$ cat config.mk
export PLATFORM = asap7
export DESIGN_NAME = mem_access_ctrl
export DESIGN_NICKNAME = d
export VERILOG_FILES = /design/src/rtl/mem_access_ctrl.sv
export SDC_FILE = /design/constraint.sdc
export NUM_CORES = 1
export LEC_CHECK = 0
export BUFFER_PORTS_ARGS = -buffer_cell BUFx2_ASAP7_75t_R
export CAP_MARGIN = 40
export CORE_MARGIN = 1
export CORE_UTILIZATION = 40
export CORNER = BC
export DETAILED_ROUTE_END_ITERATION = 10
export HOLD_SLACK_MARGIN = 6.0
export PLACE_DENSITY_LB_ADDON = 0.08
export SLEW_MARGIN = 20
export SYNTH_ARGS = -nofsm -noshare
export SYNTH_HDL_FRONTEND = slang
export SYNTH_SLANG_ARGS = --single-unit
$ cat constraint.sdc
# times in ps, capacitances in fF
create_clock -name CLK -period 508 [get_ports CLK]
set_clock_uncertainty 5 [all_clocks]
set_input_delay 25.4 -clock CLK [delete_from_list [all_inputs] [get_ports CLK]]
set_output_delay 25.4 -clock CLK [all_outputs]
set_load 1 [all_outputs]
$ cat src/rtl/mem_access_ctrl.sv
// mem_access_ctrl: MEM-stage initiator for a doubleword-line memory.
// Takes one B/H/W/D load or store per request. Sub-doubleword stores are done
// as read-modify-write of the aligned 8-byte line. Loads return sign- or
// zero-extended data. Misaligned requests and stall timeouts are flagged.
//
// Ports:
//   CLK, reset           clock; synchronous active-high reset
//   req_valid/req_ready  request handshake (ready only in IDLE)
//   req_we/req_size/req_unsigned/req_addr/req_wdata  request fields
//   resp_valid           one-cycle completion pulse
//   resp_rdata           load result (0 for stores and errors)
//   resp_misalign        misaligned request, no memory access made
//   resp_err             aborted after stall timeout
//   MEM_V/we/address/mem_data  memory request (address is line aligned)
//   v_mem_stall          memory not ready, hold request
//   data_out             combinational line read for current address
module mem_access_ctrl #(
  parameter int unsigned ADDR_W  = 64,
  parameter int unsigned TIMEOUT = 255
) (
  input  logic              CLK,
  input  logic              reset,
  input  logic              req_valid,
  output logic              req_ready,
  input  logic              req_we,
  input  logic [1:0]        req_size,
  input  logic              req_unsigned,
  input  logic [ADDR_W-1:0] req_addr,
  input  logic [63:0]       req_wdata,
  output logic              resp_valid,
  output logic [63:0]       resp_rdata,
  output logic              resp_misalign,
  output logic              resp_err,
  output logic              MEM_V,
  output logic              we,
  output logic [ADDR_W-1:0] address,
  output logic [63:0]       mem_data,
  input  logic              v_mem_stall,
  input  logic [63:0]       data_out
);

  localparam int unsigned CNT_W = (TIMEOUT > 1) ? $clog2(TIMEOUT) : 1;

  typedef enum logic [1:0] {
    IDLE = 2'd0,
    RD   = 2'd1,
    WR   = 2'd2,
    RESP = 2'd3
  } state_t;

  state_t             state, state_next;
  logic               op_we, op_we_next;
  logic [1:0]         op_size, op_size_next;
  logic               op_unsigned, op_unsigned_next;
  logic [2:0]         op_off, op_off_next;
  logic [63:0]        op_wdata, op_wdata_next;
  logic [CNT_W-1:0]   cnt, cnt_next;
  logic               timeout_hit;

  logic               req_ready_next;
  logic               resp_valid_next;
  logic [63:0]        resp_rdata_next;
  logic               resp_misalign_next;
  logic               resp_err_next;
  logic               mem_v_next;
  logic               we_next;
  logic [ADDR_W-1:0]  address_next;
  logic [63:0]        mem_data_next;

  // Address must be a multiple of the access size.
  function automatic logic is_misaligned(input logic [1:0] size, input logic [2:0] off);
    case (size)
      2'b00:   is_misaligned = 1'b0;
      2'b01:   is_misaligned = off[0];
      2'b10:   is_misaligned = |off[1:0];
      default: is_misaligned = |off;
    endcase
  endfunction

  // Byte-lane mask for the access size, in the low bytes.
  function automatic logic [63:0] size_mask(input logic [1:0] size);
    case (size)
      2'b00:   size_mask = 64'h0000_0000_0000_00FF;
      2'b01:   size_mask = 64'h0000_0000_0000_FFFF;
      2'b10:   size_mask = 64'h0000_0000_FFFF_FFFF;
      default: size_mask = 64'hFFFF_FFFF_FFFF_FFFF;
    endcase
  endfunction

  // Pull the addressed field out of the line and extend it.
  function automatic logic [63:0] extract(input logic [63:0] line, input logic [1:0] size,
                                          input logic [2:0] off, input logic uns);
    logic [63:0] sh;
    logic        sx;
    sh = line >> {off, 3'b000};
    sx = ~uns;
    case (size)
      2'b00:   extract = {{56{sx & sh[7]}}, sh[7:0]};
      2'b01:   extract = {{48{sx & sh[15]}}, sh[15:0]};
      2'b10:   extract = {{32{sx & sh[31]}}, sh[31:0]};
      default: extract = sh;
    endcase
  endfunction

  // Replace the addressed bytes of the line with the low store bytes.
  function automatic logic [63:0] merge(input logic [63:0] line, input logic [63:0] wdata,
                                        input logic [1:0] size, input logic [2:0] off);
    logic [63:0] m;
    m = size_mask(size);
    merge = (line & ~(m << {off, 3'b000})) | ((wdata & m) << {off, 3'b000});
  endfunction

  assign timeout_hit = (TIMEOUT != 0) && (cnt == CNT_W'(TIMEOUT - 1));

  // State and registered outputs.
  always_ff @(posedge CLK) begin
    if (reset) begin
      state         <= IDLE;
      op_we         <= 1'b0;
      op_size       <= 2'b00;
      op_unsigned   <= 1'b0;
      op_off        <= 3'b000;
      op_wdata      <= 64'h0;
      cnt           <= '0;
      req_ready     <= 1'b1;
      resp_valid    <= 1'b0;
      resp_rdata    <= 64'h0;
      resp_misalign <= 1'b0;
      resp_err      <= 1'b0;
      MEM_V         <= 1'b0;
      we            <= 1'b0;
      address       <= '0;
      mem_data      <= 64'h0;
    end else begin
      state         <= state_next;
      op_we         <= op_we_next;
      op_size       <= op_size_next;
      op_unsigned   <= op_unsigned_next;
      op_off        <= op_off_next;
      op_wdata      <= op_wdata_next;
      cnt           <= cnt_next;
      req_ready     <= req_ready_next;
      resp_valid    <= resp_valid_next;
      resp_rdata    <= resp_rdata_next;
      resp_misalign <= resp_misalign_next;
      resp_err      <= resp_err_next;
      MEM_V         <= mem_v_next;
      we            <= we_next;
      address       <= address_next;
      mem_data      <= mem_data_next;
    end
  end

  // Next state and next output values; outputs reflect the state being entered.
  always_comb begin
    state_next         = state;
    op_we_next         = op_we;
    op_size_next       = op_size;
    op_unsigned_next   = op_unsigned;
    op_off_next        = op_off;
    op_wdata_next      = op_wdata;
    cnt_next           = cnt;
    req_ready_next     = 1'b0;
    resp_valid_next    = 1'b0;
    resp_rdata_next    = 64'h0;
    resp_misalign_next = 1'b0;
    resp_err_next      = 1'b0;
    mem_v_next         = 1'b0;
    we_next            = 1'b0;
    address_next       = address;
    mem_data_next      = mem_data;

    case (state)
      IDLE: begin
        req_ready_next = 1'b1;
        if (req_valid) begin
          req_ready_next   = 1'b0;
          op_we_next       = req_we;
          op_size_next     = req_size;
          op_unsigned_next = req_unsigned;
          op_off_next      = req_addr[2:0];
          op_wdata_next    = req_wdata;
          if (is_misaligned(req_size, req_addr[2:0])) begin
            state_next         = RESP;
            resp_valid_next    = 1'b1;
            resp_misalign_next = 1'b1;
          end else begin
            state_next   = RD;
            mem_v_next   = 1'b1;
            address_next = {req_addr[ADDR_W-1:3], 3'b000};
            cnt_next     = '0;
          end
        end
      end

      RD: begin
        if (v_mem_stall) begin
          cnt_next = cnt + CNT_W'(1);
          if (timeout_hit) begin
            state_next      = RESP;
            resp_valid_next = 1'b1;
            resp_err_next   = 1'b1;
          end else begin
            mem_v_next = 1'b1;
          end
        end else if (op_we) begin
          state_next    = WR;
          mem_v_next    = 1'b1;
          we_next       = 1'b1;
          cnt_next      = '0;
          mem_data_next = merge(data_out, op_wdata, op_size, op_off);
        end else begin
          state_next      = RESP;
          resp_valid_next = 1'b1;
          resp_rdata_next = extract(data_out, op_size, op_off, op_unsigned);
        end
      end

      WR: begin
        if (v_mem_stall) begin
          cnt_next = cnt + CNT_W'(1);
          if (timeout_hit) begin
            // Abandoned write is not retried.
            state_next      = RESP;
            resp_valid_next = 1'b1;
            resp_err_next   = 1'b1;
          end else begin
            mem_v_next = 1'b1;
            we_next    = 1'b1;
          end
        end else begin
          state_next      = RESP;
          resp_valid_next = 1'b1;
        end
      end

      default: begin
        state_next     = IDLE;
        req_ready_next = 1'b1;
      end
    endcase
  end

endmodule
==> results of run 1 <==
==> synth_stat cells, drive strengths merged <==
master,count
AO221,41
DFFHQN,276
NOR2,50
OAI22,10
AOI22,2
OA21,77
AND3,24
AOI221,7
NAND3,2
OA211,243
AO32,14
OR5,1
OR2,51
AND4,1
OAI21,42
TIELO,1
AOI21,43
AO21,145
OR3,30
AO22,19
NOR3,1
AOI211,13
AND2,102
AO211,2
OR4,3
AND5,1
INV,257
AO222,7
NAND2,195
BUF,162
==> per-layer routing <==
metal	track usage, %	vias up	wire [um]
M7	0	-	0
M6	0	2	0
M5	3.69	2	386
M4	3.39	298	778
M3	27.3	1435	3670
M2	31.4	11300	2870
M1	-	7847	-
==> where the power goes <==
part	internal [mW]	leakage [nW]	switching (mW)	total, mW
clock network	0.358	6.91	0.332	0.690
logic	0.363	137	0.351	0.714
registers	0.901	45.3	0.0599	0.961
total	1.62	189	0.742	2.36
==> registers in the layout, indices dropped and copies added (netlist names), 2 cells and up <==
name,cells
mem_data,64
op_wdata,64
resp_rdata,64
address,61
cnt,8
op_off,3
op_size,2
state,2
==> cell families after synthesis <==
group / synth area share, %
flops: 36.3
buf+inv: 10.7
simple gates: 18.5
other cells: 0.0197
compound gates: 34.4
==> how the worst min path moves through the flow <==
stage,end,depth (start not counted),slack [ps]
detailed placement,mem_data[3],1,35
CTS,mem_data[28],4,-4
global route,op_wdata[55],5,6
floorplan,cnt[4],2,27
finish,op_wdata[55],5,5
global placement,mem_data[3],1,36
==> repair_timing <==
action	in CTS	in global routing
setup endpoints to repair	0	0
hold buffers	458	78
hold endpoints to repair	223	79
gates resized for setup	0	0
==> worst max-delay path, stage by stage, from the launching register on <==
cell and delay (ps):
DFFHQNx3_ASAP7_75t_R 93, BUFx6f_ASAP7_75t_R 40, AND2x2_ASAP7_75t_R 52, AO21x1_ASAP7_75t_R 22, OAI22x1_ASAP7_75t_R 15, AOI221x1_ASAP7_75t_R 22, OAI21x1_ASAP7_75t_R 12, OA211x2_ASAP7_75t_R 22
==> per-stage QoR <==
stage | hold slack [ps] | util, % | area [sq um]
floorplan | 26.6 | - | 222
global placement | 35.6 | 44.9 | 245
detailed placement | 35.2 | 45.2 | 246
CTS | -3.82 | 52.6 | 287
global route | 6.16 | 53.7 | 293
finish | 5.05 | 53.7 | 293
==> final cells by class <==
type / instances / share of cell area [%]
Clock inverter: 6 / 0.353
Timing Repair Buffer: 954 / 24.4
Tap cell: 172 / 1.71
Inverter: 257 / 3.87
Multi-Input combinational cell: 1126 / 40.0
Sequential cell: 276 / 27.5
Tie cell: 3 / 0.0448
Clock buffer: 24 / 2.13
==> summary.md, run 1 <==
Setup repair after global routing left no endpoint under its margin. The die is 25.5 um wide. In this run, synthesis produced a sequential element count of 276.

The final critical path takes up 78.5% of the cycle. The full die area came out at 652 sq um. Static timing analysis puts the maximum clock frequency at 2510 MHz. The vias per cell is 7.40. Count of boundary I/O pins: 398. During placement, the flow inserted port buffers numbering 394. The number of global-route vias before repair is 18,300. The library cells used most frequently in the layout, excluding fill and tap cells, are BUFx2_ASAP7_75t_R, DFFHQNx1_ASAP7_75t_R, INVx1_ASAP7_75t_R. Max-cap violations in this run came to 0.

The logs give 117 sq um for the area used by multi-input combinational logic and 80.5 sq um for the register area. The sequential fraction of the synthesis area is 36.3%. The setup path with the least slack is of type reg -> reg.

The worst-case reg-to-reg path depth was 7. For the final number of max-transition violations, the log shows 0. In this run the static leakage power is 189 nW.

Clock latency on the worst-skew pair, taken at its later pin, is 70 ps. The end of the worst register-to-register path was mem_data[58]. The number of standard cells after synthesis is 1,822. By area the synthesized netlist is led by DFFHQNx1_ASAP7_75t_R, OA211x2_ASAP7_75t_R, NAND2x1_ASAP7_75t_R. Following the worst setup path forward leads to its endpoint at mem_data[58]. Kind of launch point of the worst setup path: a flip-flop.

STA puts the critical path data arrival time at 452 ps. The number of core rows is 86, and the post-synthesis cell area is 221 sq um. Summed over all layers, the routed wires come to 7710 um.

The synthesized area per cell is 0.122 sq um, and the final estimated routing congestion in global placement is 0.618. Post-CTS timing repair inserted 0 buffers for setup. The count of nets left with antenna violations after detail routing was 0; the height of the die was 25.5 um.

In this run the power density over the cells is 8070 mW/mm^2. For the worst-case headroom to the max-slew limit, the log shows 14.8%. The maximum level of the CTS H-tree was 1; the post-route total power was 2.36 mW. STA classifies the critical path endpoint as a flip-flop. After clock tree synthesis, the clock-pin slew on the worst setup and hold paths is 20 ps.

After routing, the total negative slack on setup checks comes to 0 ps. The internal reg-to-reg setup slack was 109 ps; the total half-perimeter wirelength after legalization and detailed placement was 5660 um. For this run, the number of standard cells in the final layout without fillers is 2,818. The routed layout has 20,800 vias.

Relative to the synthesized area, the layout overhead comes to 32.3%. Most frequent standard cell in the layout excluding fill and tap cells: BUFx2_ASAP7_75t_R. Number of hold violations in the final report: 0. Clock tree root driver cell: BUFx8_ASAP7_75t_R. The synthesized netlist contains 39 unique library cells. Of the post-synthesis cell area, the dominant cell type holds 36.3%. The tools report the post-placement setup slack as 146 ps. For the placeable core region, the log shows 545 sq um. TritonCTS built the clock tree.

The overall routing resource usage was 13.5%; the minimum setup slack in the final design was 109 ps. The startpoint identified for the worst hold timing path is req_wdata[55]. The tools report the total number of clock tree sinks as 276.

The post-detailed-route wirelength per cell is 2.73 um, and the number of diodes added for antenna fixing is 0. The smallest clock period supported by the final layout is computed as 399 ps. The warning count from the yosys run was 1. Along the worst path, the maximum fanout reaches 107. Entering global routing, the biggest net connects 120 pins. For this run, the detailed router's first-pass iteration total came to 4. The buffer levels on the longest clock path was 3. Origin of the worst setup path: op_off[0]. The flow ran to the end, and the final reports show no timing, DRC or antenna violations.

Sum of overflow across all layers after global routing: 0. The actual slew at the worst max-slew pin is 273 ps, and the number of buffers created by CTS is 17. Number of DRC markers in iteration 0: 626. The min-delay analysis places its worst path in the category in -> reg. At the worst endpoint, the required time is 561 ps.

The logs give 0 for the final setup violation count and 2,251 for the number of placed cells counting well taps. The startpoint identified for the worst register-to-register timing path is op_off[0]. The logs give 2,950 for the number of fill cells and 3.45 mV for the peak supply drop.

The post-route netlist has 55.9% of its cells at a drive strength greater than 1. The tools report the starting density of the core as 40.6%. The logs give 2,835 for the final net count and 10,800 um for the first-pass GRT wire length. After detailed routing, the number of remaining DRC violations is 0.

The library cell occupying the most area in the post-synthesis netlist is DFFHQNx1_ASAP7_75t_R.
Note: power is estimated with default switching activity, not from simulation.
==> run 2, diff against run 1 <==
Clock period 508 ps to 340 ps, I/O delays scaled along.
==> summary.md, run 2 (synthesis results as in run 1) <==
The flow ran to the end, but the final reports show violations. The checks that failed: setup timing. The kind of launch point of the worst setup path is a flip-flop (unchanged).

The area used by multi-input combinational logic is 117 sq um (unchanged). The logs give 17 (unchanged) for the number of buffers created by CTS and 0 (unchanged) for the final number of max-transition violations. Switching share of total power: 31.6% (was 31.4%).

The buffer levels on the longest clock path came out at 3 (unchanged). The tools report the minimum setup slack in the final design as -20.4 ps (was 109 ps). The startpoint of the tightest hold check path is data_out[30] (was req_wdata[55]). Non-filler instance count after layout: 2,941 (was 2,818).

The run gives 14 (was 0) as the final setup violation count. The actual slew at the worst max-slew pin works out to 218 ps (was 273 ps). The overall routing resource usage is 13.8% (was 13.5%), and the proportion of layout cells with a drive suffix above 1 is 57.9% (was 55.9%).

The critical path start-end classification was reg -> reg (unchanged). The maximum level of the CTS H-tree is 1 (unchanged), and the worst-case headroom to the max-slew limit is 31.9% (was 14.8%). The final net count is 2,960 (was 2,835), and the height of the die is 25.5 um (unchanged). Final worst-path cycle share: 106% (was 78.5%). TritonCTS built the clock tree. The total via count in the routed design was 21,200 (was 20,800); the M2 wire length was 2860 um (was 2870 um).

The placeable core region was 545 sq um (unchanged); the data arrival time of the worst path was 415 ps (was 452 ps). The logs give 398 (unchanged) for the count of boundary I/O pins and 32.2% (was 30.2%) for the relative contribution of combinational cells to total power. The tools report the number of global-route vias before repair as 18,400 (was 18,300). The run gives 0 (unchanged) as the number of diodes added for antenna fixing.

End of the worst register-to-register path: mem_data[2] (was mem_data[58]). The number of fill cells is 2,991 (was 2,950), and the final standard cell utilization of the core is 55.3% (was 53.7%). The final total negative setup slack was -162 ps (was 0 ps).

The post-detailed-route wirelength per cell was 2.71 um (was 2.73 um); the net switching power was 1.10 mW (was 0.742 mW). The tools report the clock tree root driver cell as BUFx8_ASAP7_75t_R (unchanged). The final estimated routing congestion in global placement was 0.611 (was 0.618); the cell depth of the worst min-delay path was 6 (was 5). The tools report the sum of overflow across all layers after global routing as 0 (unchanged). Worst-path maximum fanout: 159 (was 107). The power per unit of standard cell area was 11,600 mW/mm^2 (was 8070 mW/mm^2); the count of maximum capacitance violations was 0 (unchanged). Routed length on M4: 906 um (was 778 um).

The peak supply drop was 4.86 mV (was 3.45 mV); the horizontal die dimension was 25.5 um (unchanged). The post-route DRC violation count was 0 (unchanged). The clock input transition at the sequential cells of the worst setup and hold paths is 14 ps (was 20 ps). The internal cell power was 2.39 mW (was 1.62 mW). The tools report the number of search-and-repair iterations in the first detailed-routing pass as 4 (unchanged). The reg-to-reg startpoint was op_off[0] (unchanged). The full die area is 652 sq um (unchanged). The final critical path time including I/O delays and setup came out at 360 ps (was 399 ps).

The logs give 80.5 sq um (unchanged) for the register area and 7970 um (was 7710 um) for the aggregate routed wire length. The worst-case reg-to-reg path depth was 8 (was 7). The number of post-CTS setup repair buffers was 0 (unchanged); the proportion of power drawn by flip-flops and latches was 40.6% (about the same). For the number of DRC markers in iteration 0, the log shows 741 (was 626). The clock latency of the later-clocked register in the worst-skew pair is 70 ps (about the same).

The count of input and output buffers was 394 (unchanged); the number of hold violations in the final report was 0 (unchanged). Vias per cell: 7.21 (was 7.40). For the total number of clock tree sinks, the log shows 276 (unchanged). The total half-perimeter wirelength after legalization and detailed placement is 5760 um (was 5660 um). The tools report the number of placed cells counting well taps as 2,259 (was 2,251). Registers with the most flip-flops: mem_data: 64 flops, op_wdata: 64 flops, resp_rdata: 64 flops (unchanged).

For the data required time at the worst endpoint, the log shows 394 ps (was 561 ps). For the count of nets left with antenna violations after detail routing, the log shows 0 (unchanged). The destination of the worst hold path is resp_rdata[6] (was op_wdata[55]). Type of the tightest min-delay check: in -> reg (unchanged).

Most frequent standard cell in the layout excluding fill and tap cells: BUFx2_ASAP7_75t_R (unchanged). Commonest non-fill, non-tap cells in the layout: BUFx2_ASAP7_75t_R, DFFHQNx1_ASAP7_75t_R, INVx1_ASAP7_75t_R (unchanged). Pin count of the biggest net entering global routing: 160 (was 120). The layout overhead on the synthesized area is 36.1% (was 32.3%), and the first-pass GRT wire length is 11,000 um (was 10,800 um).

Starting density of the core: 40.6% (unchanged). The internal reg-to-reg setup slack is -20 ps (was 109 ps). Leakage dissipation: 195 nW (was 189 nW). The tools report the capturing element type of the critical path as a flip-flop (unchanged). Clock group share of total power: 27.2% (was 29.2%). The run gives 3830 um (was 3670 um) as the M3 wirelength from detailed routing. The number of core rows is 86 (unchanged). Setup repair after global routing left no endpoint under its margin. Top achievable clock speed: 2780 MHz (was 2510 MHz).
==> run 2: cell types whose count changed in the layout (fill, tap and decap cells not counted), sizes merged <==
| cell | delta |
|---|---|
| BUF | +124 |
| CKINVDC | +1 |
| INV | -2 |
==> run 2: worst max-delay path, stage by stage, from the launching register on <==
cell and delay, ps:
DFFHQNx3_ASAP7_75t_R 54, BUFx24_ASAP7_75t_R 30, AND2x4_ASAP7_75t_R 56, NAND2x1_ASAP7_75t_R 53, NAND2x1_ASAP7_75t_R 11, BUFx2_ASAP7_75t_R 16, OA211x2_ASAP7_75t_R 27, AOI211x1_ASAP7_75t_R 11
BUFx2_ASAP7_75t_R 16
==> run 2: layout make-up <==
type,instances,share of cell area (%)
Timing Repair Buffer,1079,26.7
Clock inverter,5,0.348
Sequential cell,276,26.7
Clock buffer,23,1.88
Inverter,257,3.76
Tie cell,3,0.0435
Tap cell,172,1.66
Multi-Input combinational cell,1126,38.9
==> run 2: metal layers <==
| metal | vias up | track usage, % |
|---|---|---|
| M5 | 2 | 3.68 |
| M2 | 11300 | 31.4 |
| M7 | - | 0 |
| M6 | 0 | 0 |
| M3 | 1535 | 28.0 |
| M4 | 301 | 3.96 |
| M1 | 8095 | - |
==> run 2: what timing repair did <==
item | CTS | global route
hold endpoints to repair | 255 | 175
resized for setup | 0 | 0
hold buffers | 460 | 193
==> run 2: through the flow <==
stage                     hold WS, ps  total power [mW]  setup slack (ps)  cell area (sq um)
final                            7.50              3.49             -20.4                301
after global routing             4.87              3.57              2.58                301
after CTS                       -19.2              3.42              46.7                287
after detailed placement         34.5              2.37              46.5                247
after global placement           34.4              2.37              50.7                247
after floorplan                  18.2              2.18               116                222
==> run 2: power by group through the flow <==
| stage | sequential, mW | combinational, mW | clock [mW] |
|---|---|---|---|
| floorplan | 1.44 | 0.737 | 0 |
| global placement | 1.46 | 0.912 | 0 |
| detailed placement | 1.46 | 0.913 | 0 |
| CTS | 1.42 | 1.05 | 0.954 |
| global route | 1.42 | 1.16 | 0.986 |
| finish | 1.42 | 1.12 | 0.947 |
==> run 2: how the worst max path moves through the flow <==
stage,start,slack (ps),to,depth (start not counted)
finish,op_off[0],-20,mem_data[2],8
global route,op_off[0],3,mem_data[2],8
CTS,op_off[0],47,resp_rdata[34],7
detailed placement,op_off[0],47,resp_rdata[37],7
global placement,op_off[0],51,mem_data[35],7
floorplan,op_off[1],116,resp_rdata[32],8
